===== config.mk =====
export PLATFORM = asap7
export DESIGN_NAME = cla9_share_ctrl_flat
export DESIGN_NICKNAME = d
export VERILOG_FILES = /design/src/rtl/cla9_share_ctrl_pkg.sv /design/src/rtl/cla9_share_ctrl_if.sv /design/src/rtl/cla9_share_ctrl_rr_arb2.sv /design/src/rtl/cla9_share_ctrl.sv /design/src/flat_wrapper.sv
export SDC_FILE = /design/constraint.sdc
export NUM_CORES = 1
export LEC_CHECK = 0
export ABC_CLOCK_PERIOD_IN_PS = 285
export BUFFER_PORTS_ARGS = -buffer_cell BUFx2_ASAP7_75t_R
export CORE_AREA = 0.8 0.8 9.3 9.5
export CORNER = TC
export CTS_CLUSTER_SIZE = 24
export DETAILED_ROUTE_END_ITERATION = 8
export DIE_AREA = 0 0 10.1 10.3
export PLACE_DENSITY = 0.64
export SYNTH_ARGS = -nofsm -noshare
export SYNTH_HDL_FRONTEND = slang
export SYNTH_SLANG_ARGS = --single-unit

===== constraint.sdc =====
# times in ps, capacitances in fF
create_clock -name clk -period 285 [get_ports clk]
set_input_delay 57 -clock clk [delete_from_list [all_inputs] [get_ports clk]]
set_output_delay 57 -clock clk [all_outputs]
set_load 1 [all_outputs]

===== src/rtl/cla9_share_ctrl_pkg.sv =====
// Shared types and constants for the 9-bit CLA sharing controller.
package cla9_share_ctrl_pkg;

  localparam int SETTLE_DEFAULT = 1;
  localparam int OPW            = 9;
  localparam int SUMW           = 10;

  localparam logic [1:0] ST_IDLE = 2'd0;
  localparam logic [1:0] ST_EXEC = 2'd1;
  localparam logic [1:0] ST_RESP = 2'd2;

  typedef struct packed {
    logic [OPW-1:0] a;
    logic [OPW-1:0] b;
    logic           mode;
  } cla_op_t;

  function automatic logic [1:0] onehot2(input logic idx);
    return idx ? 2'b10 : 2'b01;
  endfunction

endpackage


===== src/rtl/cla9_share_ctrl_if.sv =====
// Command/response channels between the two requesters and the shared adder controller.
interface cla9_share_ctrl_if;
  import cla9_share_ctrl_pkg::*;

  logic [1:0]      req_valid;
  logic [1:0]      req_ready;
  logic [OPW-1:0]  req0_a;
  logic [OPW-1:0]  req0_b;
  logic            req0_mode;
  logic [OPW-1:0]  req1_a;
  logic [OPW-1:0]  req1_b;
  logic            req1_mode;
  logic [1:0]      rsp_valid;
  logic [1:0]      rsp_ready;
  logic [SUMW-1:0] rsp_sum;
  logic            rsp_cout;
  logic            rsp_ovfl;

  modport master (
    output req_valid, req0_a, req0_b, req0_mode, req1_a, req1_b, req1_mode, rsp_ready,
    input  req_ready, rsp_valid, rsp_sum, rsp_cout, rsp_ovfl
  );

  modport slave (
    input  req_valid, req0_a, req0_b, req0_mode, req1_a, req1_b, req1_mode, rsp_ready,
    output req_ready, rsp_valid, rsp_sum, rsp_cout, rsp_ovfl
  );

endinterface


===== src/rtl/cla9_share_ctrl_rr_arb2.sv =====
// Two-input round-robin arbiter; on a tie the requester that did not win last time is granted.
module cla9_share_ctrl_rr_arb2
  import cla9_share_ctrl_pkg::*;
#(
  parameter bit PRIO_INIT = 1'b0
) (
  input  logic       clk,
  input  logic       rst_n,
  input  logic [1:0] req,
  input  logic       en,
  output logic [1:0] gnt,
  output logic       gnt_idx
);

  logic last_grant;

  always_comb begin
    gnt_idx = req[1];
    if (req == 2'b11) gnt_idx = ~last_grant;
    gnt = (req == 2'b00) ? 2'b00 : onehot2(gnt_idx);
  end

  // Starting at ~PRIO_INIT makes PRIO_INIT the winner of the first tie.
  always_ff @(posedge clk or negedge rst_n) begin
    if (!rst_n)  last_grant <= ~PRIO_INIT;
    else if (en) last_grant <= gnt_idx;
  end

endmodule


===== src/rtl/cla9_share_ctrl.sv =====
// Shares one external 9-bit CLA add/sub unit between two requesters:
// arbitrate, register operands, wait the settle time, then hold the result until taken.
module cla9_share_ctrl
  import cla9_share_ctrl_pkg::*;
#(
  parameter int SETTLE_CYCLES = SETTLE_DEFAULT,
  parameter bit PRIO_INIT     = 1'b0
) (
  input  logic             clk,
  input  logic             rst_n,
  cla9_share_ctrl_if.slave ch,
  output logic [OPW-1:0]   add_a,
  output logic [OPW-1:0]   add_b,
  output logic             add_mode,
  input  logic [SUMW-1:0]  add_sum,
  input  logic             add_cout,
  input  logic             add_ovfl,
  output logic             busy
);

  localparam int CNT_W = (SETTLE_CYCLES > 1) ? $clog2(SETTLE_CYCLES) : 1;

  logic [1:0]       state;
  logic             owner;
  logic [CNT_W-1:0] cnt;
  logic [1:0]       gnt;
  logic             gnt_idx;
  logic             accept;
  cla_op_t          win;

  assign accept       = (state == ST_IDLE) && (ch.req_valid != 2'b00);
  assign ch.req_ready = (state == ST_IDLE) ? gnt : 2'b00;
  assign busy         = (state != ST_IDLE);

  cla9_share_ctrl_rr_arb2 #(.PRIO_INIT(PRIO_INIT)) u_arb (
    .clk     (clk),
    .rst_n   (rst_n),
    .req     (ch.req_valid),
    .en      (accept),
    .gnt     (gnt),
    .gnt_idx (gnt_idx)
  );

  always_comb begin
    win = '{a: ch.req0_a, b: ch.req0_b, mode: ch.req0_mode};
    if (gnt_idx) win = '{a: ch.req1_a, b: ch.req1_b, mode: ch.req1_mode};
  end

  // Adder inputs stay frozen from accept until the response is consumed.
  always_ff @(posedge clk or negedge rst_n) begin
    if (!rst_n) begin
      state        <= ST_IDLE;
      owner        <= 1'b0;
      cnt          <= '0;
      add_a        <= '0;
      add_b        <= '0;
      add_mode     <= 1'b0;
      ch.rsp_valid <= 2'b00;
      ch.rsp_sum   <= '0;
      ch.rsp_cout  <= 1'b0;
      ch.rsp_ovfl  <= 1'b0;
    end else begin
      case (state)
        ST_IDLE: begin
          if (accept) begin
            add_a    <= win.a;
            add_b    <= win.b;
            add_mode <= win.mode;
            owner    <= gnt_idx;
            cnt      <= CNT_W'(SETTLE_CYCLES - 1);
            state    <= ST_EXEC;
          end
        end
        ST_EXEC: begin
          if (cnt != '0) begin
            cnt <= cnt - CNT_W'(1);
          end else begin
            ch.rsp_sum   <= add_sum;
            ch.rsp_cout  <= add_cout;
            ch.rsp_ovfl  <= add_ovfl;
            ch.rsp_valid <= onehot2(owner);
            state        <= ST_RESP;
          end
        end
        ST_RESP: begin
          if (ch.rsp_ready[owner]) begin
            ch.rsp_valid <= 2'b00;
            state        <= ST_IDLE;
          end
        end
        default: state <= ST_IDLE;
      endcase
    end
  end

endmodule


===== src/flat_wrapper.sv =====
// flat-port wrapper written by rule: the top's interface ports become plain ports
module cla9_share_ctrl_flat import cla9_share_ctrl_pkg::*;
#(
  parameter int SETTLE_CYCLES = SETTLE_DEFAULT,
  parameter bit PRIO_INIT     = 1'b0
)
  (clk, rst_n, add_a, add_b, add_mode, add_sum, add_cout, add_ovfl, busy, ch_req_valid, ch_req0_a, ch_req0_b, ch_req0_mode, ch_req1_a, ch_req1_b, ch_req1_mode, ch_rsp_ready, ch_req_ready, ch_rsp_valid, ch_rsp_sum, ch_rsp_cout, ch_rsp_ovfl);
  cla9_share_ctrl_if ch_i ();
  input  logic clk;
  input  logic rst_n;
  output logic [OPW-1:0] add_a;
  output logic [OPW-1:0] add_b;
  output logic add_mode;
  input  logic [SUMW-1:0] add_sum;
  input  logic add_cout;
  input  logic add_ovfl;
  output logic busy;
  input wire logic [$bits(ch_i.req_valid)-1:0] ch_req_valid;
  input wire logic [$bits(ch_i.req0_a)-1:0] ch_req0_a;
  input wire logic [$bits(ch_i.req0_b)-1:0] ch_req0_b;
  input wire logic [$bits(ch_i.req0_mode)-1:0] ch_req0_mode;
  input wire logic [$bits(ch_i.req1_a)-1:0] ch_req1_a;
  input wire logic [$bits(ch_i.req1_b)-1:0] ch_req1_b;
  input wire logic [$bits(ch_i.req1_mode)-1:0] ch_req1_mode;
  input wire logic [$bits(ch_i.rsp_ready)-1:0] ch_rsp_ready;
  output wire logic [$bits(ch_i.req_ready)-1:0] ch_req_ready;
  output wire logic [$bits(ch_i.rsp_valid)-1:0] ch_rsp_valid;
  output wire logic [$bits(ch_i.rsp_sum)-1:0] ch_rsp_sum;
  output wire logic [$bits(ch_i.rsp_cout)-1:0] ch_rsp_cout;
  output wire logic [$bits(ch_i.rsp_ovfl)-1:0] ch_rsp_ovfl;
  assign ch_i.req_valid = ch_req_valid;
  assign ch_i.req0_a = ch_req0_a;
  assign ch_i.req0_b = ch_req0_b;
  assign ch_i.req0_mode = ch_req0_mode;
  assign ch_i.req1_a = ch_req1_a;
  assign ch_i.req1_b = ch_req1_b;
  assign ch_i.req1_mode = ch_req1_mode;
  assign ch_i.rsp_ready = ch_rsp_ready;
  assign ch_req_ready = ch_i.req_ready;
  assign ch_rsp_valid = ch_i.rsp_valid;
  assign ch_rsp_sum = ch_i.rsp_sum;
  assign ch_rsp_cout = ch_i.rsp_cout;
  assign ch_rsp_ovfl = ch_i.rsp_ovfl;
  cla9_share_ctrl #(.SETTLE_CYCLES(SETTLE_CYCLES), .PRIO_INIT(PRIO_INIT)) u_core (.clk(clk), .rst_n(rst_n), .ch(ch_i), .add_a(add_a), .add_b(add_b), .add_mode(add_mode), .add_sum(add_sum), .add_cout(add_cout), .add_ovfl(add_ovfl), .busy(busy));
endmodule

===== asap7_excerpts/config.mk =====
# From asap7/config.mk (excerpt)
# A value set with ?= is a default, which the design's own settings replace.
export DONT_USE_CELLS          = *x1p*_ASAP7* *xp*_ASAP7*
export DONT_USE_CELLS          += SDF* ICG*
export IO_PLACER_H             ?= M4
export IO_PLACER_V             ?= M5
export PLACE_DENSITY ?= 0.60
export MIN_ROUTING_LAYER       ?= M2
export MIN_CLK_ROUTING_LAYER   ?= M4
export MAX_ROUTING_LAYER       ?= M7

===== asap7_excerpts/tech.lef =====
# From asap7/lef/asap7_tech_1x_201209.lef (excerpt)
LAYER M2
  TYPE ROUTING ;
  DIRECTION HORIZONTAL ;
  WIDTH 0.018 ;
  PITCH 0.045 0.036 ;
END M2
LAYER M3
  TYPE ROUTING ;
  DIRECTION VERTICAL ;
  PITCH 0.036 ;
  WIDTH 0.018 ;
END M3
LAYER M4
  TYPE ROUTING ;
  DIRECTION HORIZONTAL ;
  PITCH 0.048 ;
  WIDTH 0.024 ;
END M4
LAYER M5
  TYPE ROUTING ;
  DIRECTION VERTICAL ;
  PITCH 0.048 ;
  WIDTH 0.024 ;
END M5
LAYER M6
  TYPE ROUTING ;
  DIRECTION HORIZONTAL ;
  PITCH 0.064 ;
  WIDTH 0.032 ;
END M6
LAYER M7
  TYPE ROUTING ;
  DIRECTION VERTICAL ;
  PITCH 0.064 ;
  WIDTH 0.032 ;
  TYPE ROUTING ;
  DIRECTION VERTICAL ;
END M7
# From asap7/lef/asap7sc7p5t_28_R_1x_220121a.lef (excerpt)
SITE asap7sc7p5t
  CLASS CORE ;
  SIZE 0.054 BY 0.270 ;
END asap7sc7p5t

===== asap7_excerpts/setRC.tcl =====
# From asap7/setRC.tcl (excerpt)
# kohm/um and fF/um, for estimates until the routed wires are extracted.
set_layer_rc -layer M2 -resistance 4.62311E-02 -capacitance 1.84542E-01
set_layer_rc -layer M3 -resistance 3.63251E-02 -capacitance 1.53955E-01
set_layer_rc -layer M4 -resistance 2.03083E-02 -capacitance 1.89434E-01
set_layer_rc -layer M5 -resistance 1.93005E-02 -capacitance 1.71593E-01
set_layer_rc -layer M6 -resistance 1.18619E-02 -capacitance 1.76146E-01
set_layer_rc -layer M7 -resistance 1.25311E-02 -capacitance 1.47030E-01
set_wire_rc -signal -resistance 3.23151E-02 -capacitance 1.73323E-01
set_wire_rc -clock -resistance 5.13971E-02 -capacitance 1.44549E-01

===== asap7_excerpts/cells.lib =====
/* Parts of the Liberty data used for synthesis and timing (excerpt, values as in the source).
   Cells: for some kinds of gate, the type with the most total area after synthesis of the first
   run. It also covers part of the worst setup path after layout of the first run. Some of that
   path's arcs have their delay table, with only the index points near the path's slews and loads.
   The other tables are samples, cut to their first index points. All files have the units and
   conditions of the first. Everything else is left out. */
/* asap7/lib/NLDM/asap7sc7p5t_AO_RVT_TT_nldm_211120.lib.gz */
library (asap7sc7p5t_AO_RVT_TT_nldm_211120) {
  delay_model : table_lookup;
  capacitive_load_unit (1,ff);
  leakage_power_unit : "1pW";
  time_unit : "1ps";
  voltage_unit : "1V";
  nom_temperature : 25;
  nom_voltage : 0.7;
  operating_conditions (PVT_0P7V_25C) {
    process : 1;
    temperature : 25;
    voltage : 0.7;
  }
  cell (AO221x2_ASAP7_75t_R) {
    area : 0.16038;
    leakage_power () {
      value : 168.177;
    }
    pin (Y) {
      direction : output;
      function : "(A1 * A2) + (B1 * B2) + (C)";
    }
    pin (A1) {
      direction : input;
      capacitance : 0.47135;
    }
    pin (A2) {
      direction : input;
      capacitance : 0.437134;
    }
    pin (B1) {
      direction : input;
      capacitance : 0.517559;
    }
    pin (B2) {
      direction : input;
      capacitance : 0.484716;
    }
    pin (C) {
      direction : input;
      capacitance : 0.481283;
    }
  }
}
/* asap7/lib/NLDM/asap7sc7p5t_INVBUF_RVT_TT_nldm_220122.lib.gz */
library (asap7sc7p5t_INVBUF_RVT_TT_nldm_211120) {
  lu_table_template (delay_template_7x7_x1) {
    variable_1 : input_net_transition;
    variable_2 : total_output_net_capacitance;
  }
  cell (BUFx3_ASAP7_75t_R) {
    area : 0.08748;
    pin (Y) {
      direction : output;
      function : "A";
      timing () {
        related_pin : "A";
        timing_sense : positive_unate;
        timing_type : combinational;
        cell_rise (delay_template_7x7_x1) {
          index_1 ("20, 40");
          index_2 ("1.44, 2.88, 5.76");
          values ( \
            "20.3993, 22.7706, 26.961", \
            "25.6271, 28.069, 32.3295" \
          );
        }
      }
    }
    pin (A) {
      direction : input;
      capacitance : 0.62959;
    }
  }
  cell (INVx1_ASAP7_75t_R) {
    area : 0.04374;
    leakage_power () {
      value : 51.1588;
    }
    pin (Y) {
      direction : output;
      function : "!A";
      timing () {
        related_pin : "A";
        timing_sense : negative_unate;
        timing_type : combinational;
        cell_fall (delay_template_7x7_x1) {
          index_1 ("10, 20, 40, 80");
          index_2 ("1.44, 2.88, 5.76");
          values ( \
            "10.1596, 14.8368, 24.1492", \
            "13.3743, 18.4017, 27.697", \
            "17.8226, 24.5832, 35.049", \
            "23.7179, 33.1966, 47.1425" \
          );
        }
      }
    }
    pin (A) {
      direction : input;
      capacitance : 0.619928;
    }
  }
}
/* asap7/lib/NLDM/asap7sc7p5t_SEQ_RVT_TT_nldm_220123.lib */
library (asap7sc7p5t_SEQ_RVT_TT_nldm_220123) {
  lu_table_template (delay_template_7x7) {
    variable_1 : input_net_transition;
    variable_2 : total_output_net_capacitance;
  }
  power_lut_template (passive_power_template_7x1) {
    variable_1 : input_transition_time;
  }
  cell (DFFASRHQNx1_ASAP7_75t_R) {
    area : 0.37908;
    leakage_power () {
      value : 288.555;
    }
    pin (QN) {
      direction : output;
      function : "IQN";
      timing () {
        related_pin : "CLK";
        timing_sense : non_unate;
        timing_type : rising_edge;
        cell_rise (delay_template_7x7) {
          index_1 ("20, 40");
          index_2 ("0.72, 1.44, 2.88");
          values ( \
            "56.3661, 61.5683, 70.0939", \
            "61.9452, 67.1315, 75.668" \
          );
        }
      }
    }
    pin (CLK) {
      direction : input;
      capacitance : 0.462899;
      internal_power () {
        when : "(!D * !RESETN * !SETN * !QN)";
        rise_power (passive_power_template_7x1) {
          index_1 ("5, 10, 20");
          values ( \
            "0.267014, 0.264108, 0.259228" \
          );
        }
      }
    }
    pin (D) {
      direction : input;
      capacitance : 0.561679;
    }
    pin (RESETN) {
      direction : input;
      capacitance : 0.73979;
    }
    pin (SETN) {
      direction : input;
      capacitance : 1.07945;
    }
    ff (IQN,IQNN) {
      clear : "!SETN";
      clocked_on : "CLK";
      next_state : "!D";
      preset : "!RESETN";
    }
  }
}
/* asap7/lib/NLDM/asap7sc7p5t_SIMPLE_RVT_TT_nldm_211120.lib.gz */
library (asap7sc7p5t_SIMPLE_RVT_TT_nldm_211120) {
  lu_table_template (delay_template_7x7_x1) {
    variable_1 : input_net_transition;
    variable_2 : total_output_net_capacitance;
  }
  cell (AND3x1_ASAP7_75t_R) {
    area : 0.08748;
    leakage_power () {
      value : 100.76;
    }
    pin (Y) {
      direction : output;
      function : "(A * B * C)";
    }
    pin (A) {
      direction : input;
      capacitance : 0.589755;
    }
    pin (B) {
      direction : input;
      capacitance : 0.553015;
    }
    pin (C) {
      direction : input;
      capacitance : 0.55229;
    }
  }
  cell (AND4x2_ASAP7_75t_R) {
    area : 0.11664;
    pin (Y) {
      direction : output;
      function : "(A * B * C * D)";
      timing () {
        related_pin : "C";
        timing_sense : positive_unate;
        timing_type : combinational;
        cell_rise (delay_template_7x7_x1) {
          index_1 ("5, 10, 20");
          index_2 ("1.44, 2.88, 5.76");
          values ( \
            "35.3745, 40.118, 47.7964", \
            "36.4583, 41.1861, 48.8631", \
            "38.2882, 43.0265, 50.7215" \
          );
        }
      }
    }
    pin (A) {
      direction : input;
      capacitance : 0.594102;
    }
    pin (B) {
      direction : input;
      capacitance : 0.551155;
    }
    pin (C) {
      direction : input;
      capacitance : 0.548683;
    }
    pin (D) {
      direction : input;
      capacitance : 0.565816;
    }
  }
  cell (NAND2x1_ASAP7_75t_R) {
    area : 0.08748;
    pin (Y) {
      direction : output;
      function : "(!A) + (!B)";
      timing () {
        related_pin : "B";
        timing_sense : negative_unate;
        timing_type : combinational;
        cell_rise (delay_template_7x7_x1) {
          index_1 ("5, 10, 20");
          index_2 ("0.72, 1.44, 2.88");
          values ( \
            "8.419, 11.4826, 17.3441", \
            "10.162, 13.1686, 19.0423", \
            "13.3084, 16.7799, 22.6515" \
          );
        }
      }
    }
    pin (A) {
      direction : input;
      capacitance : 0.990183;
    }
    pin (B) {
      direction : input;
      capacitance : 0.990331;
    }
  }
  cell (NOR2x1_ASAP7_75t_R) {
    area : 0.08748;
    leakage_power () {
      value : 82.0628;
    }
    pin (Y) {
      direction : output;
      function : "(!A * !B)";
    }
    pin (A) {
      direction : input;
      capacitance : 1.00136;
    }
    pin (B) {
      direction : input;
      capacitance : 1.01718;
    }
  }
}

Yosys cells after proc, flatten, opt, wreduce, memory -nomap -nowiden
Cells that the tools add are included.
{"block": "word_totals", "memories": 0, "input_bits": 56, "reg_bits": 38, "ramBits": 0, "romBits": 0, "latchBits": 0}
{"block": "op_classes", "shifts": 0, "reduce_logical": 12, "addsub": 1, "multipliers": 0, "n_eq_ne": 6, "n_bitwise": 2, "magnitude_cmp": 1, "mux": 17, "div_mod_pow": 0}
{"operator": "19-bit 2-to-1 mux", "count": 1}
{"operator": "2-bit 2-to-1 mux", "count": 8}
{"operator": "2-bit nonzero test", "count": 4}
{"operator": "2-bit case mux with 3 select lines", "count": 1}
{"operator": "2-bit AND reduction", "count": 3}
{"operator": "3-bit AND reduction", "count": 2}
{"operator": "1-bit 2-to-1 mux", "count": 5}
{"operator": "2-bit == test, second input constant", "count": 2}
{"operator": "2-bit logical NOT", "count": 2}
{"operator": "2-bit by 1-bit != test with 1-bit output, second input constant", "count": 2}
{"operator": "2-bit case mux with 2 select lines", "count": 1}
{"operator": "2-bit by 1-bit == test with 1-bit output, second input constant", "count": 1}
{"operator": "1-bit by 2-bit < comparator with 1-bit output, second input constant", "count": 1}
{"operator": "2-bit != test, second input constant", "count": 1}
{"operator": "1-bit NOT", "count": 2}
{"operator": "1-bit case mux with 2 select lines", "count": 1}
{"operator": "1-bit logical AND", "count": 1}
{"operator": "1-bit subtractor, second input constant", "count": 1}

Logic depth before layout (Yosys ltp)
Gate-level depths: netlist of the first run.
{"block": "logic_depth", "ltp_word": 5, "depth_mapped": 6, "mapped_depth_nobuf": 4}

By module
Synthesis of the first run repeated with hierarchy kept, for this count alone.
{"block": "hier_totals", "hier_cells": 213, "area_unflattened_um2": 28.533}
{"mod": "cla9_share_ctrl", "cells_per_inst": 205, "area_per_inst_um2": 27.571, "instances": 1}
{"mod": "cla9_share_ctrl_rr_arb2", "cells_per_inst": 8, "area_per_inst_um2": 0.962, "instances": 1}

Worst setup path before layout of the first run
Ideal clock, no wire load.
{"block": "synth_timing", "path_type": "reg-to-reg", "from": "reg u_core.state[0]", "to": "reg u_core.add_a[0]", "arrival_time_ps": 192.7, "period_less_slack_ps": 213.2, "required_time_ps": 264.5, "setup_slack_ps": 71.8, "path_stages_with_launch": 6, "setup_ps": 20.5, "n_path_buf": 2, "cell_sequence": "DFFASRHQNx1 OA211x2 BUFx6f BUFx12f NOR2x1 AO221x2"}
{"block": "synth_via", "elab_chain_cells": 3}
{"item": "start: declaration", "line_no": "cla9_share_ctrl.sv:23", "source": "logic [1:0] state;"}
{"item": "start signal: assignment", "line_no": "cla9_share_ctrl.sv:52", "source": "state <= ST_IDLE;"}
{"item": "start signal: assignment", "line_no": "cla9_share_ctrl.sv:71", "source": "state <= ST_EXEC;"}
{"item": "start signal: assignment", "line_no": "cla9_share_ctrl.sv:82", "source": "state <= ST_RESP;"}
{"item": "2-bit logical NOT *", "line_no": "cla9_share_ctrl.sv:31, cla9_share_ctrl.sv:63"}
{"item": "1-bit logical AND", "line_no": "cla9_share_ctrl.sv:31", "source": "assign accept = (state == ST_IDLE) && (ch.req_valid != 2'b00);"}
{"item": "2-bit AND reduction (no line) *"}
{"item": "end signal: assignment", "line_no": "cla9_share_ctrl.sv:66", "source": "add_a <= win.a;"}
{"item": "end: declaration", "line_no": "cla9_share_ctrl.sv:12", "source": "output logic [OPW-1:0] add_a,"}
Mark *: on every way between the ends. The rest lies on a longest branch, timed or not.
A chain may end at the register's enable or synchronous reset.

Final worst setup path of the first run
{"block": "layout_timing", "from": "reg u_core.u_arb.last_grant", "to": "out ch_req_ready[1]"}
{"block": "layout_via", "elab_chain_cells": 5}
{"item": "start: declaration", "line_no": "cla9_share_ctrl_rr_arb2.sv:15", "source": "logic last_grant;"}
{"item": "start signal: assignment", "line_no": "cla9_share_ctrl_rr_arb2.sv:25", "source": "if (!rst_n) last_grant <= ~PRIO_INIT;"}
{"item": "start signal: assignment", "line_no": "cla9_share_ctrl_rr_arb2.sv:26", "source": "else if (en) last_grant <= gnt_idx;"}
{"item": "1-bit NOT", "line_no": "cla9_share_ctrl_rr_arb2.sv:19", "source": "if (req == 2'b11) gnt_idx = ~last_grant;"}
{"item": "1-bit 2-to-1 mux", "line_no": "cla9_share_ctrl_rr_arb2.sv:19"}
{"item": "2-bit 2-to-1 mux", "line_no": "cla9_share_ctrl_pkg.sv:19", "source": "return idx ? 2'b10 : 2'b01;"}
{"item": "2-bit 2-to-1 mux", "line_no": "cla9_share_ctrl_rr_arb2.sv:20", "source": "gnt = (req == 2'b00) ? 2'b00 : onehot2(gnt_idx);"}
{"item": "2-bit 2-to-1 mux", "line_no": "cla9_share_ctrl.sv:32", "source": "assign ch.req_ready = (state == ST_IDLE) ? gnt : 2'b00;"}
{"item": "end: declaration", "line_no": "flat_wrapper.sv:26", "source": "output wire logic [$bits(ch_i.req_ready)-1:0] ch_req_ready;"}
Every way passes these cells.

Use of the excerpt's cells after synthesis of the first run
{"cell": "DFFASRHQNx1", "count": 37, "total_area_um2": 14.026}
{"cell": "AO221x2", "count": 18, "total_area_um2": 2.887}
{"cell": "NOR2x1", "count": 19, "total_area_um2": 1.662}
{"cell": "INVx1", "count": 37, "total_area_um2": 1.618}
{"cell": "AND3x1", "count": 12, "total_area_um2": 1.050}
{"cell": "NAND2x1", "count": 4, "total_area_um2": 0.350}
{"cell": "BUFx3", "count": 1, "total_area_um2": 0.087}
{"cell": "types not in the excerpt (14)", "count": 41, "total_area_um2": 4.228}
{"cell": "total", "count": 169, "total_area_um2": 25.909}

Slew, load and delay along the final worst setup path of the first run
Loads are pin plus wire capacitance. Wire resistance can move a delay away from a plain table lookup.
{"block": "layout_path_start", "path_type": "reg-to-output", "launch_clock_arrival_ps": 50.7}
{"cell": "DFFASRHQNx1", "arc": "CLK->QN", "edge_in_out": "rise->rise", "wire_delay_in_ps": 0.0, "in_slew_ps": 31.7, "fanout": 2, "load_fF": 1.79, "cell_delay_ps": 66.8}
{"cell": "INVx1", "arc": "A->Y", "edge_in_out": "rise->fall", "wire_delay_in_ps": 0.1, "in_slew_ps": 29.8, "fanout": 2, "load_fF": 1.86, "cell_delay_ps": 17.2}
{"cell": "NAND2x1", "arc": "B->Y", "edge_in_out": "fall->rise", "wire_delay_in_ps": 0.1, "in_slew_ps": 19.8, "fanout": 1, "load_fF": 0.68, "cell_delay_ps": 13.0}
{"cell": "AND4x2", "arc": "C->Y", "edge_in_out": "rise->rise", "wire_delay_in_ps": 0.1, "in_slew_ps": 13.6, "fanout": 6, "load_fF": 4.42, "cell_delay_ps": 45.7}
{"cell": "BUFx3", "arc": "A->Y", "edge_in_out": "rise->rise", "wire_delay_in_ps": 0.7, "in_slew_ps": 31.2, "fanout": 1, "load_fF": 1.21, "cell_delay_ps": 22.9}
{"block": "layout_capture", "arrival_time_ps": 217.5, "required_time_ps": 228.0, "setup_slack_ps": 10.5}

==> out/metrics.yaml, run 1 <==
fillers: 443
timing.rr.start: "u_core.state[1]"
max_slew_margin: 0.616
ff_latch_area_um2: 14.0
worstMarginPinSlew_ps: 123
crit_fanout: 6
detail_route.wl_per_cell_um: 1.53
area_growth_pct: 38.9
netlist_area_um2: 25.9
p_comb_frac: 0.510
final_util: 0.491
internal_power_mw: 0.508
die_x_um: 10.1
fin_area_um2: 36.0
pin_count: 92
clk_pin_slew_ps: 32
place_area_um2: 35.3
grtUsageTotal: 0.0681
fin_crit_sh: 0.963
finalPower_mw: 0.788
hold_ws_ps: 16.2
grt_setup_unrepaired: "yes"
clkPwrFrac: 0.101
core_um2: 73.2
nets: 356
path_buf_inv: 2
fin_crit_ps: 275
hold_viol: 0
r2r_end: "u_core.add_a[2]"
yosysUniqueCellTypes: 21
grt_pass1_vias: 2191
place.gp.congestion: 0.530
vias: 2038
outcome: "finished, final reports clean"
port-buffer-count: 91
finalSetupViolCount: 0
worst_clock_skew_ps: 4.63
setup_ws_ps: 10.5
grt_pass1_wl_um: 902
crit_required_ps: 228
p_leak_nw: 21.6
slowest_delay_ps: 67
max_freq_mhz: 3640
cp_num_cells: 4
clk_latency_ps: 51
drc: 0
cts_tree: "done"
drtIter0Drc: 56
ys_warn_count: 1
cap_violations: 0
switching_share: 0.356
drv_slew: 0
crit_type: "reg -> out"
hpwl_um: 432
arrival_ps: 218
pwr-share-seq: 0.388
start_kind: "flop"
grt_max_degree: 27
cts.htree.levels: 2
worst-r2r-cell-count: 3
cts_root_buffer: "BUFx2"
start_util: 0.354
num_rows: 32
crit_path_top_delay_cell: "DFFASRHQNx1"
layout-drive-gt1-share: 0.440
routed_wl_um: 557
ys_seq_area_frac: 0.541
p_per_area_nw_per_um2: 21900
cts_buffers: 5
multi_input_area_um2: 8.85
viasPerCell: 5.60
dr.pass1.iters: 4
syn_inst: 169
cts_buffer_depth: 2
crit_path_cell_trace: "INVx1 > NAND2x1 > AND4x2 > BUFx3"
end_kind: "output port"
cpLargestDelayFamily: "flip-flops"
dieArea_um2: 104
die_h_um: 10.3
syn_avg_cell_area_um2: 0.153
ir_drop_v: 0.00400
overflow: 0
p_sw_mw: 0.280
hold_path.class: "in -> async"
post-place-ws_ps: 43.8
cp-startpoint: "u_core.u_arb.last_grant"
clock_sinks: 37
rrSetupSlack_ps: 53
num_antenna_cells: 0
synth_seq_cells: 37
ant_nets: 0
## synth_stat cells, drive strengths merged
| cell | n | share of area |
|---|---|---|
| AOI21 | 2 | 0.0090 |
| AO221 | 19 | 0.12 |
| OA211 | 1 | 0.0045 |
| DFFASRHQN | 37 | 0.54 |
| NOR2 | 19 | 0.064 |
| AND3 | 12 | 0.041 |
| TIEHI | 1 | 0.0017 |
| OA21 | 1 | 0.0039 |
| AND2 | 3 | 0.010 |
| NAND2 | 4 | 0.014 |
| AOI221 | 1 | 0.0079 |
| BUF | 11 | 0.052 |
| AO21 | 17 | 0.057 |
| INV | 38 | 0.065 |
| AND4 | 2 | 0.0079 |
| AO32 | 1 | 0.0045 |
## final cells by class
cell class	instances	area share
clock buffer	7	0.0170
inverter	38	0.0466
multi-input combinational	82	0.246
sequential	37	0.390
tap	64	0.0518
tie	37	0.0450
timing repair buffer	99	0.204
## metal layers
metal,wire length (um),track usage,part of all wire,vias to the layer above
M7,0,0,0,-
M6,0,0,0,0
M5,43,0.0356,0.077,0
M4,55,0.0279,0.099,57
M3,256,0.131,0.46,140
M2,202,0.141,0.36,1060
M1,-,-,-,781
## sequential cells by signal, indices dropped and copies added (netlist names)
register,cells
u_core.u_arb.last_grant,1
u_core.ch.rsp_sum,10
u_core.ch.rsp_valid,2
u_core.ch.rsp_cout,1
u_core.state,2
u_core.add_mode,1
u_core.add_b,9
u_core.ch.rsp_ovfl,1
u_core.add_a,9
u_core.owner,1
## cells in the final DEF, fill, tap and decap left out
cell type    instances
AND2x2               3
BUFx3                9
AO21x1              17
TIEHIx1             37
OA211x2              1
BUFx2               96
NAND2x1              4
AND4x2               2
BUFx8                1
AO221x2             18
INVx2                1
INVx1               37
AOI21x1              2
AND3x1              12
NOR2x1              19
AO32x1               1
OA21x2               1
AOI221x1             1
DFFASRHQNx1         37
AO221x1              1
## power by group through the flow
stage	sequential, mW	clock (mW)	combinational (mW)
CTS	0.308	0.0828	0.402
floorplan	0.307	0	0.308
detailed placement	0.313	0	0.400
global route	0.311	0.0878	0.427
global placement	0.314	0	0.397
finish	0.306	0.0799	0.402
## cells by family after synthesis
logic type | count (synthesis) | share of synthesized area
DFF | 37 | 0.541
and+or+nand+nor | 40 | 0.136
other | 1 | 0.00169
AOI/OAI and AO/OA | 42 | 0.204
buffers and inverters | 49 | 0.116
## worst reg2reg max path: stages (launching register included)
cell and delay [ps]:
DFFASRHQNx1 74, OA211x2 92, NOR2x1 24, AO221x2 26
## how the worst max path moves through the flow
stage / endpoint / slack, ps
floorplan: u_core.add_a[0] / 72
finish: ch_req_ready[1] / 10
CTS: ch_req_ready[1] / 3
global placement: u_core.add_b[3] / 47
detailed placement: u_core.add_b[3] / 44
global route: ch_req_ready[1] / -0.02
## metrics by stage
step / instances / TNS [ps]
finish: 364 / 0
CTS: 363 / 0
detailed placement: 356 / 0
global route: 364 / -0.0192
global placement: 356 / 0
floorplan: 205 / 0
## what timing repair did
| item | in CTS | in global routing |
|---|---|---|
| cloned | 0 | 0 |
| endpoints found under the setup margin | 2 | 2 |
| pin swaps | 0 | 2 |
| gates resized for setup | 2 | 1 |
| setup buffers | 0 | 1 |
| hold buffers | 0 | 0 |
(Power assumes the default switching activity.)
==> run 2: changes to the inputs <==
- ABC_CLOCK_PERIOD_IN_PS: 285 -> 320
- clock period: 285 -> 320 ps (I/O delays scaled with it)
==> out/metrics.yaml, run 2 (same netlist as run 1, synthesis figures left out) <==
outcome: "finished, final reports clean"
layout-drive-gt1-share: 0.428  # -0.0124
dp.cells: 353  # -0.84%
finalSetupViolCount: 0  # unchanged
start_kind: "flop"
reg_top3: "u_core.ch.rsp_sum (10), u_core.add_a (9), u_core.add_b (9)"
vias: 2072  # +1.7%
ff_latch_area_um2: 14.0  # unchanged
port-buffer-count: 91  # unchanged
crit_end: "ch_req_ready[1]"
cts_buffer_depth: 2  # unchanged
nets: 352  # -1.1%
viasPerCell: 5.74  # +2.5%
multi_input_area_um2: 8.82  # -0.33%
drv_slew: 0  # unchanged
max_freq_mhz: 3620
cts_buffers: 5  # unchanged
dr.pass1.iters: 4  # unchanged
routed_wl_um: 567  # +1.8%
cts_resized: 0  # -2
grt_setup_unrepaired: "no"
worst_clock_skew_ps: 4.13  # -0.505 ps
grt_max_degree: 38  # +41%
ctsHoldBuffers: 0  # unchanged
detail_route.wl_per_cell_um: 1.57  # +2.6%
largest_register_ffs: 10  # unchanged
dr_wl_m4_um: 66  # +20%
num_antenna_cells: 0  # unchanged
hold_path.class: "in -> reg"
topRoutingLayerUsed: "M5"
instances_no_fill: 361  # -0.82%
place_area_um2: 35.0  # -0.74%
crit_required_ps: 256  # +28 ps
clk_latency_ps: 52  # about the same
cp-startpoint: "u_core.u_arb.last_grant"
die_h_um: 10.3  # unchanged
wl_m2_um: 197  # -2.5%
drc: 0  # unchanged
r2r_end: "u_core.add_b[3]"
core_um2: 73.2  # unchanged
timing.rr.start: "u_core.state[0]"
crit_fanout: 2  # -4
max_slew_margin: 0.486  # -0.129
layout_commonest_cell: "BUFx2"
cts_setup_buffers: 0  # unchanged
clk_pin_slew_ps: 35  # +3 ps
arrival_ps: 212  # -6 ps
top_register: "u_core.ch.rsp_sum"
grt_pass1_vias: 2155  # -1.6%
p_per_area_nw_per_um2: 20000  # -8.5%
worst-r2r-cell-count: 3  # unchanged
dieArea_um2: 104  # unchanged
ir_drop_v: 0.00429  # +7.2%
hpwl_um: 420  # -2.8%
grtUsageTotal: 0.0689  # +0.000811
m3RoutedLength_um: 257  # +0.39%
ant_nets: 0  # unchanged
grt_pass1_wl_um: 923  # +2.3%
overflow: 0  # unchanged
tns_ps: 0  # unchanged
fin_crit_ps: 276
setup_ws_ps: 44.1  # +33.6 ps
fillers: 421  # -5.0%
worstMarginPinSlew_ps: 164  # +41.4 ps
end_kind: "output port"
die_x_um: 10.1  # unchanged
cts_root_buffer: "BUFx2"
area_growth_pct: 38.6
crit_type: "reg -> out"
fin_area_um2: 35.9  # -0.24%
pin_count: 92  # unchanged
cap_violations: 0  # unchanged
post-place-ws_ps: 79.3  # +35.5 ps
num_rows: 32  # unchanged
cts.htree.levels: 2  # unchanged
fin_crit_sh: 0.862
clock_sinks: 37  # unchanged
drtIter0Drc: 56  # unchanged
hold_viol: 0  # unchanged
start_util: 0.354  # unchanged
place.gp.congestion: 0.528  # -0.51%
p_leak_nw: 21.5  # -0.62%
cts_tree: "done"
rrSetupSlack_ps: 73  # +20 ps
mostFrequentLayoutCells: "BUFx2 (96), INVx1 (37), DFFASRHQNx1 (37), TIEHIx1 (37), NOR2x1 (19)"
## run 2: cell type report
cell class / count / share of cell area
timing repair buffer: 95 / 0.194
tie: 37 / 0.0451
tap: 64 / 0.0520
sequential: 37 / 0.391
multi-input combinational: 82 / 0.246
inverter: 38 / 0.0467
clock buffer: 8 / 0.0256
## run 2: power by group
group	switching (mW)	internal, mW	leakage (nW)
Clock	0.0451	0.0498	1.13
Combinational	0.167	0.183	14.0
Sequential	0.0418	0.233	6.33
Total	0.254	0.465	21.5
## run 2: layer usage
metal / GRT usage / up-vias
M7: 0 / -
M6: 0 / 0
M5: 0.0345 / 0
M4: 0.0311 / 64
M3: 0.133 / 171
M2: 0.141 / 1063
M1: - / 774
## run 2: worst min-delay path by stage
| stage | slack, ps | from | depth (start not counted) | end |
|---|---|---|---|---|
| 6_report | 28 | ch_req1_b[1] | 2 | u_core.add_b[1] |
| 5_1_grt | 25 | ch_req1_b[1] | 2 | u_core.add_b[1] |
| 4_1_cts | 27 | ch_req1_b[1] | 2 | u_core.add_b[1] |
| 3_5_place_dp | 63 | u_core.owner | 1 | u_core.ch.rsp_valid[1] |
| 3_3_place_gp | 62 | u_core.owner | 1 | u_core.ch.rsp_valid[1] |
| 2_1_floorplan | 37 | rst_n | 0 | u_core.u_arb.last_grant |
## run 2: per-stage QoR
step                total power, mW  utilization  hold WS, ps
floorplan                     0.548            -         37.3
CTS                           0.725        0.490         27.4
global route                  0.751        0.490         25.0
detailed placement            0.632        0.478         63.1
finish                        0.720        0.490         28.3
global placement              0.628        0.478         61.8
## run 2: critical path, stage by stage, from the launching register on
cell	delay [ps]
DFFASRHQNx1	68
INVx1	17
NAND2x1	15
AND4x1	37
BUFx2	23
==> run 3: changes to the inputs <==
- ABC_CLOCK_PERIOD_IN_PS: 320 -> 310
- CORE_AREA: 0.8 0.8 9.3 9.5 -> 1 1 9.5 9.7
- DIE_AREA: 0 0 10.1 10.3 -> 0 0 10.5 10.7
- clock period: 320 -> 310 ps (I/O delays scaled with it)
==> out/metrics.yaml, run 3 (same netlist as run 1, synthesis figures left out) <==
hold_viol: 0  # unchanged
cpLargestDelayFamily: "flip-flops"
end_kind: "output port"
drc: 0  # unchanged
reg_top3: "u_core.ch.rsp_sum (10), u_core.add_a (9), u_core.add_b (9)"
cts_tree: "done"
crit_path_top_delay_cell: "DFFASRHQNx1"
die_x_um: 10.5  # +4.0%
cts_buffers: 5  # unchanged
fin_crit_sh: 0.876
clock_sinks: 37  # unchanged
port-buffer-count: 91  # unchanged
setup_ws_ps: 38.4  # -5.68 ps
fillers: 390  # -7.4%
finalSetupViolCount: 0  # unchanged
cts_setup_buffers: 0  # unchanged
layout-drive-gt1-share: 0.426  # -0.00193
path_buf_inv: 2  # unchanged
instances_no_fill: 358  # -0.83%
viasPerCell: 5.58  # -2.8%
grt_max_degree: 23  # -39%
dp.cells: 352  # -0.28%
hold_ws_ps: 19.0  # -9.33 ps
ant_nets: 0  # unchanged
drv_slew: 0  # unchanged
routed_wl_um: 597  # +5.3%
crit_fanout: 2  # unchanged
grt_pass1_wl_um: 961  # +4.1%
clk_latency_ps: 51  # about the same
cts_root_buffer: "BUFx2"
arrival_ps: 210  # -2 ps
layout_commonest_cell: "BUFx2"
crit_path_cell_trace: "INVx1 > NAND2x1 > AND4x1 > BUFx2"
hpwl_um: 457  # +8.9%
start_kind: "flop"
ir_drop_v: 0.00355  # -17%
max_slew_margin: 0.625  # +0.139
grt_pass1_vias: 2057  # -4.5%
grtUsageTotal: 0.0680  # -0.000922
tns_ps: 0  # unchanged
finalPower_mw: 0.718  # -0.24%
largest_register_ffs: 10  # unchanged
worst-r2r-cell-count: 3  # unchanged
place.gp.congestion: 0.525  # -0.44%
nets: 353  # +0.28%
rrSetupSlack_ps: 64  # -9 ps
core_um2: 70.5  # -3.7%
cap_violations: 0  # unchanged
dieArea_um2: 112  # +8.0%
overflow: 0  # unchanged
clk_pin_slew_ps: 32  # -3 ps
vias: 1998  # -3.6%
grt_setup_unrepaired: "no"
p_leak_nw: 21.1  # -1.7%
timing.rr.start: "u_core.state[0]"
crit_required_ps: 248  # -8 ps
post-place-ws_ps: 68.7  # -10.5 ps
num_rows: 31  # -3.1%
worstMarginPinSlew_ps: 120  # -44.4 ps
max_freq_mhz: 3680
dr.pass1.iters: 4  # unchanged
num_antenna_cells: 0  # unchanged
detail_route.wl_per_cell_um: 1.67  # +6.2%
outcome: "finished, final reports clean"
fin_crit_ps: 272
top_register: "u_core.ch.rsp_sum"
mostFrequentLayoutCells: "BUFx2 (96), INVx1 (37), DFFASRHQNx1 (37), TIEHIx1 (37), NOR2x1 (19)"
cts_buffer_depth: 2  # unchanged
worst_clock_skew_ps: 4.25  # +0.125 ps
drtIter0Drc: 29  # -48%
die_h_um: 10.7  # +3.9%
r2r_end: "u_core.add_a[1]"
hold_path.class: "in -> async"
pin_count: 92  # unchanged
crit_type: "reg -> out"
slowest_delay_ps: 66  # about the same
ctsHoldBuffers: 0  # unchanged
p_per_area_nw_per_um2: 20200  # +0.66%
cts_resized: 0  # unchanged
area_growth_pct: 37.4
start_util: 0.367  # +0.0138
cts.htree.levels: 2  # unchanged
==> run 3: cell count changes in the layout (fill, tap and decap cells not counted), sizes merged <==
cell  before  now
BUF      103  102
==> run 3: worst register-to-register path: cells and delay by family (launching register included) <==
kind / cells / stage delay (ps)
AND/OR/NAND/NOR: 1 / 23
AO/OA/AOI/OAI: 2 / 121
flip-flops: 1 / 86
==> run 3: area by class of cell <==
class | count | area [um^2] | share of cell area
tap | 62 | 1.81 | 0.0508
timing repair buffer | 96 | 7.07 | 0.199
clock buffer | 6 | 0.569 | 0.0160
inverter | 38 | 1.68 | 0.0471
multi-input combinational | 82 | 8.82 | 0.248
tie | 37 | 1.62 | 0.0455
sequential | 37 | 14.0 | 0.394
==> run 3: worst max path at each step <==
stage,cells past startpoint,endpoint,start,slack [ps]
global placement,3,u_core.add_a[5],u_core.state[0],73
finish,4,ch_req_ready[1],u_core.u_arb.last_grant,38
global route,3,busy,u_core.state[1],30
detailed placement,3,u_core.add_a[1],u_core.state[0],69
floorplan,4,ch_req_ready[1],u_core.u_arb.last_grant,95
CTS,4,ch_req_ready[1],u_core.u_arb.last_grant,36
==> run 3: power breakdown <==
group / internal, mW / leakage (nW) / switching, mW
combinational: 0.189 / 14.1 / 0.171
clock: 0.0301 / 0.648 / 0.0434
sequential: 0.240 / 6.33 / 0.0441
total: 0.459 / 21.1 / 0.258
==> run 3: metrics by stage <==
step           cell area [um^2]  utilization
2_1_floorplan              27.5            -
3_3_place_gp               35.0        0.497
3_5_place_dp               35.0        0.497
4_1_cts                    35.6        0.505
5_1_grt                    35.6        0.505
6_report                   35.6        0.505
==> run 3: routing by layer <==
layer  wire length, um  part of all wire  vias up  global-route usage
M1                   -                 -      774                   -
M2                 219              0.37     1027               0.142
M3                 247              0.41      140               0.120
M4                  72              0.12       57              0.0371
M5                  59             0.099        0              0.0386
M6                   0                 0        0                   0
M7                   0                 0        -                   0
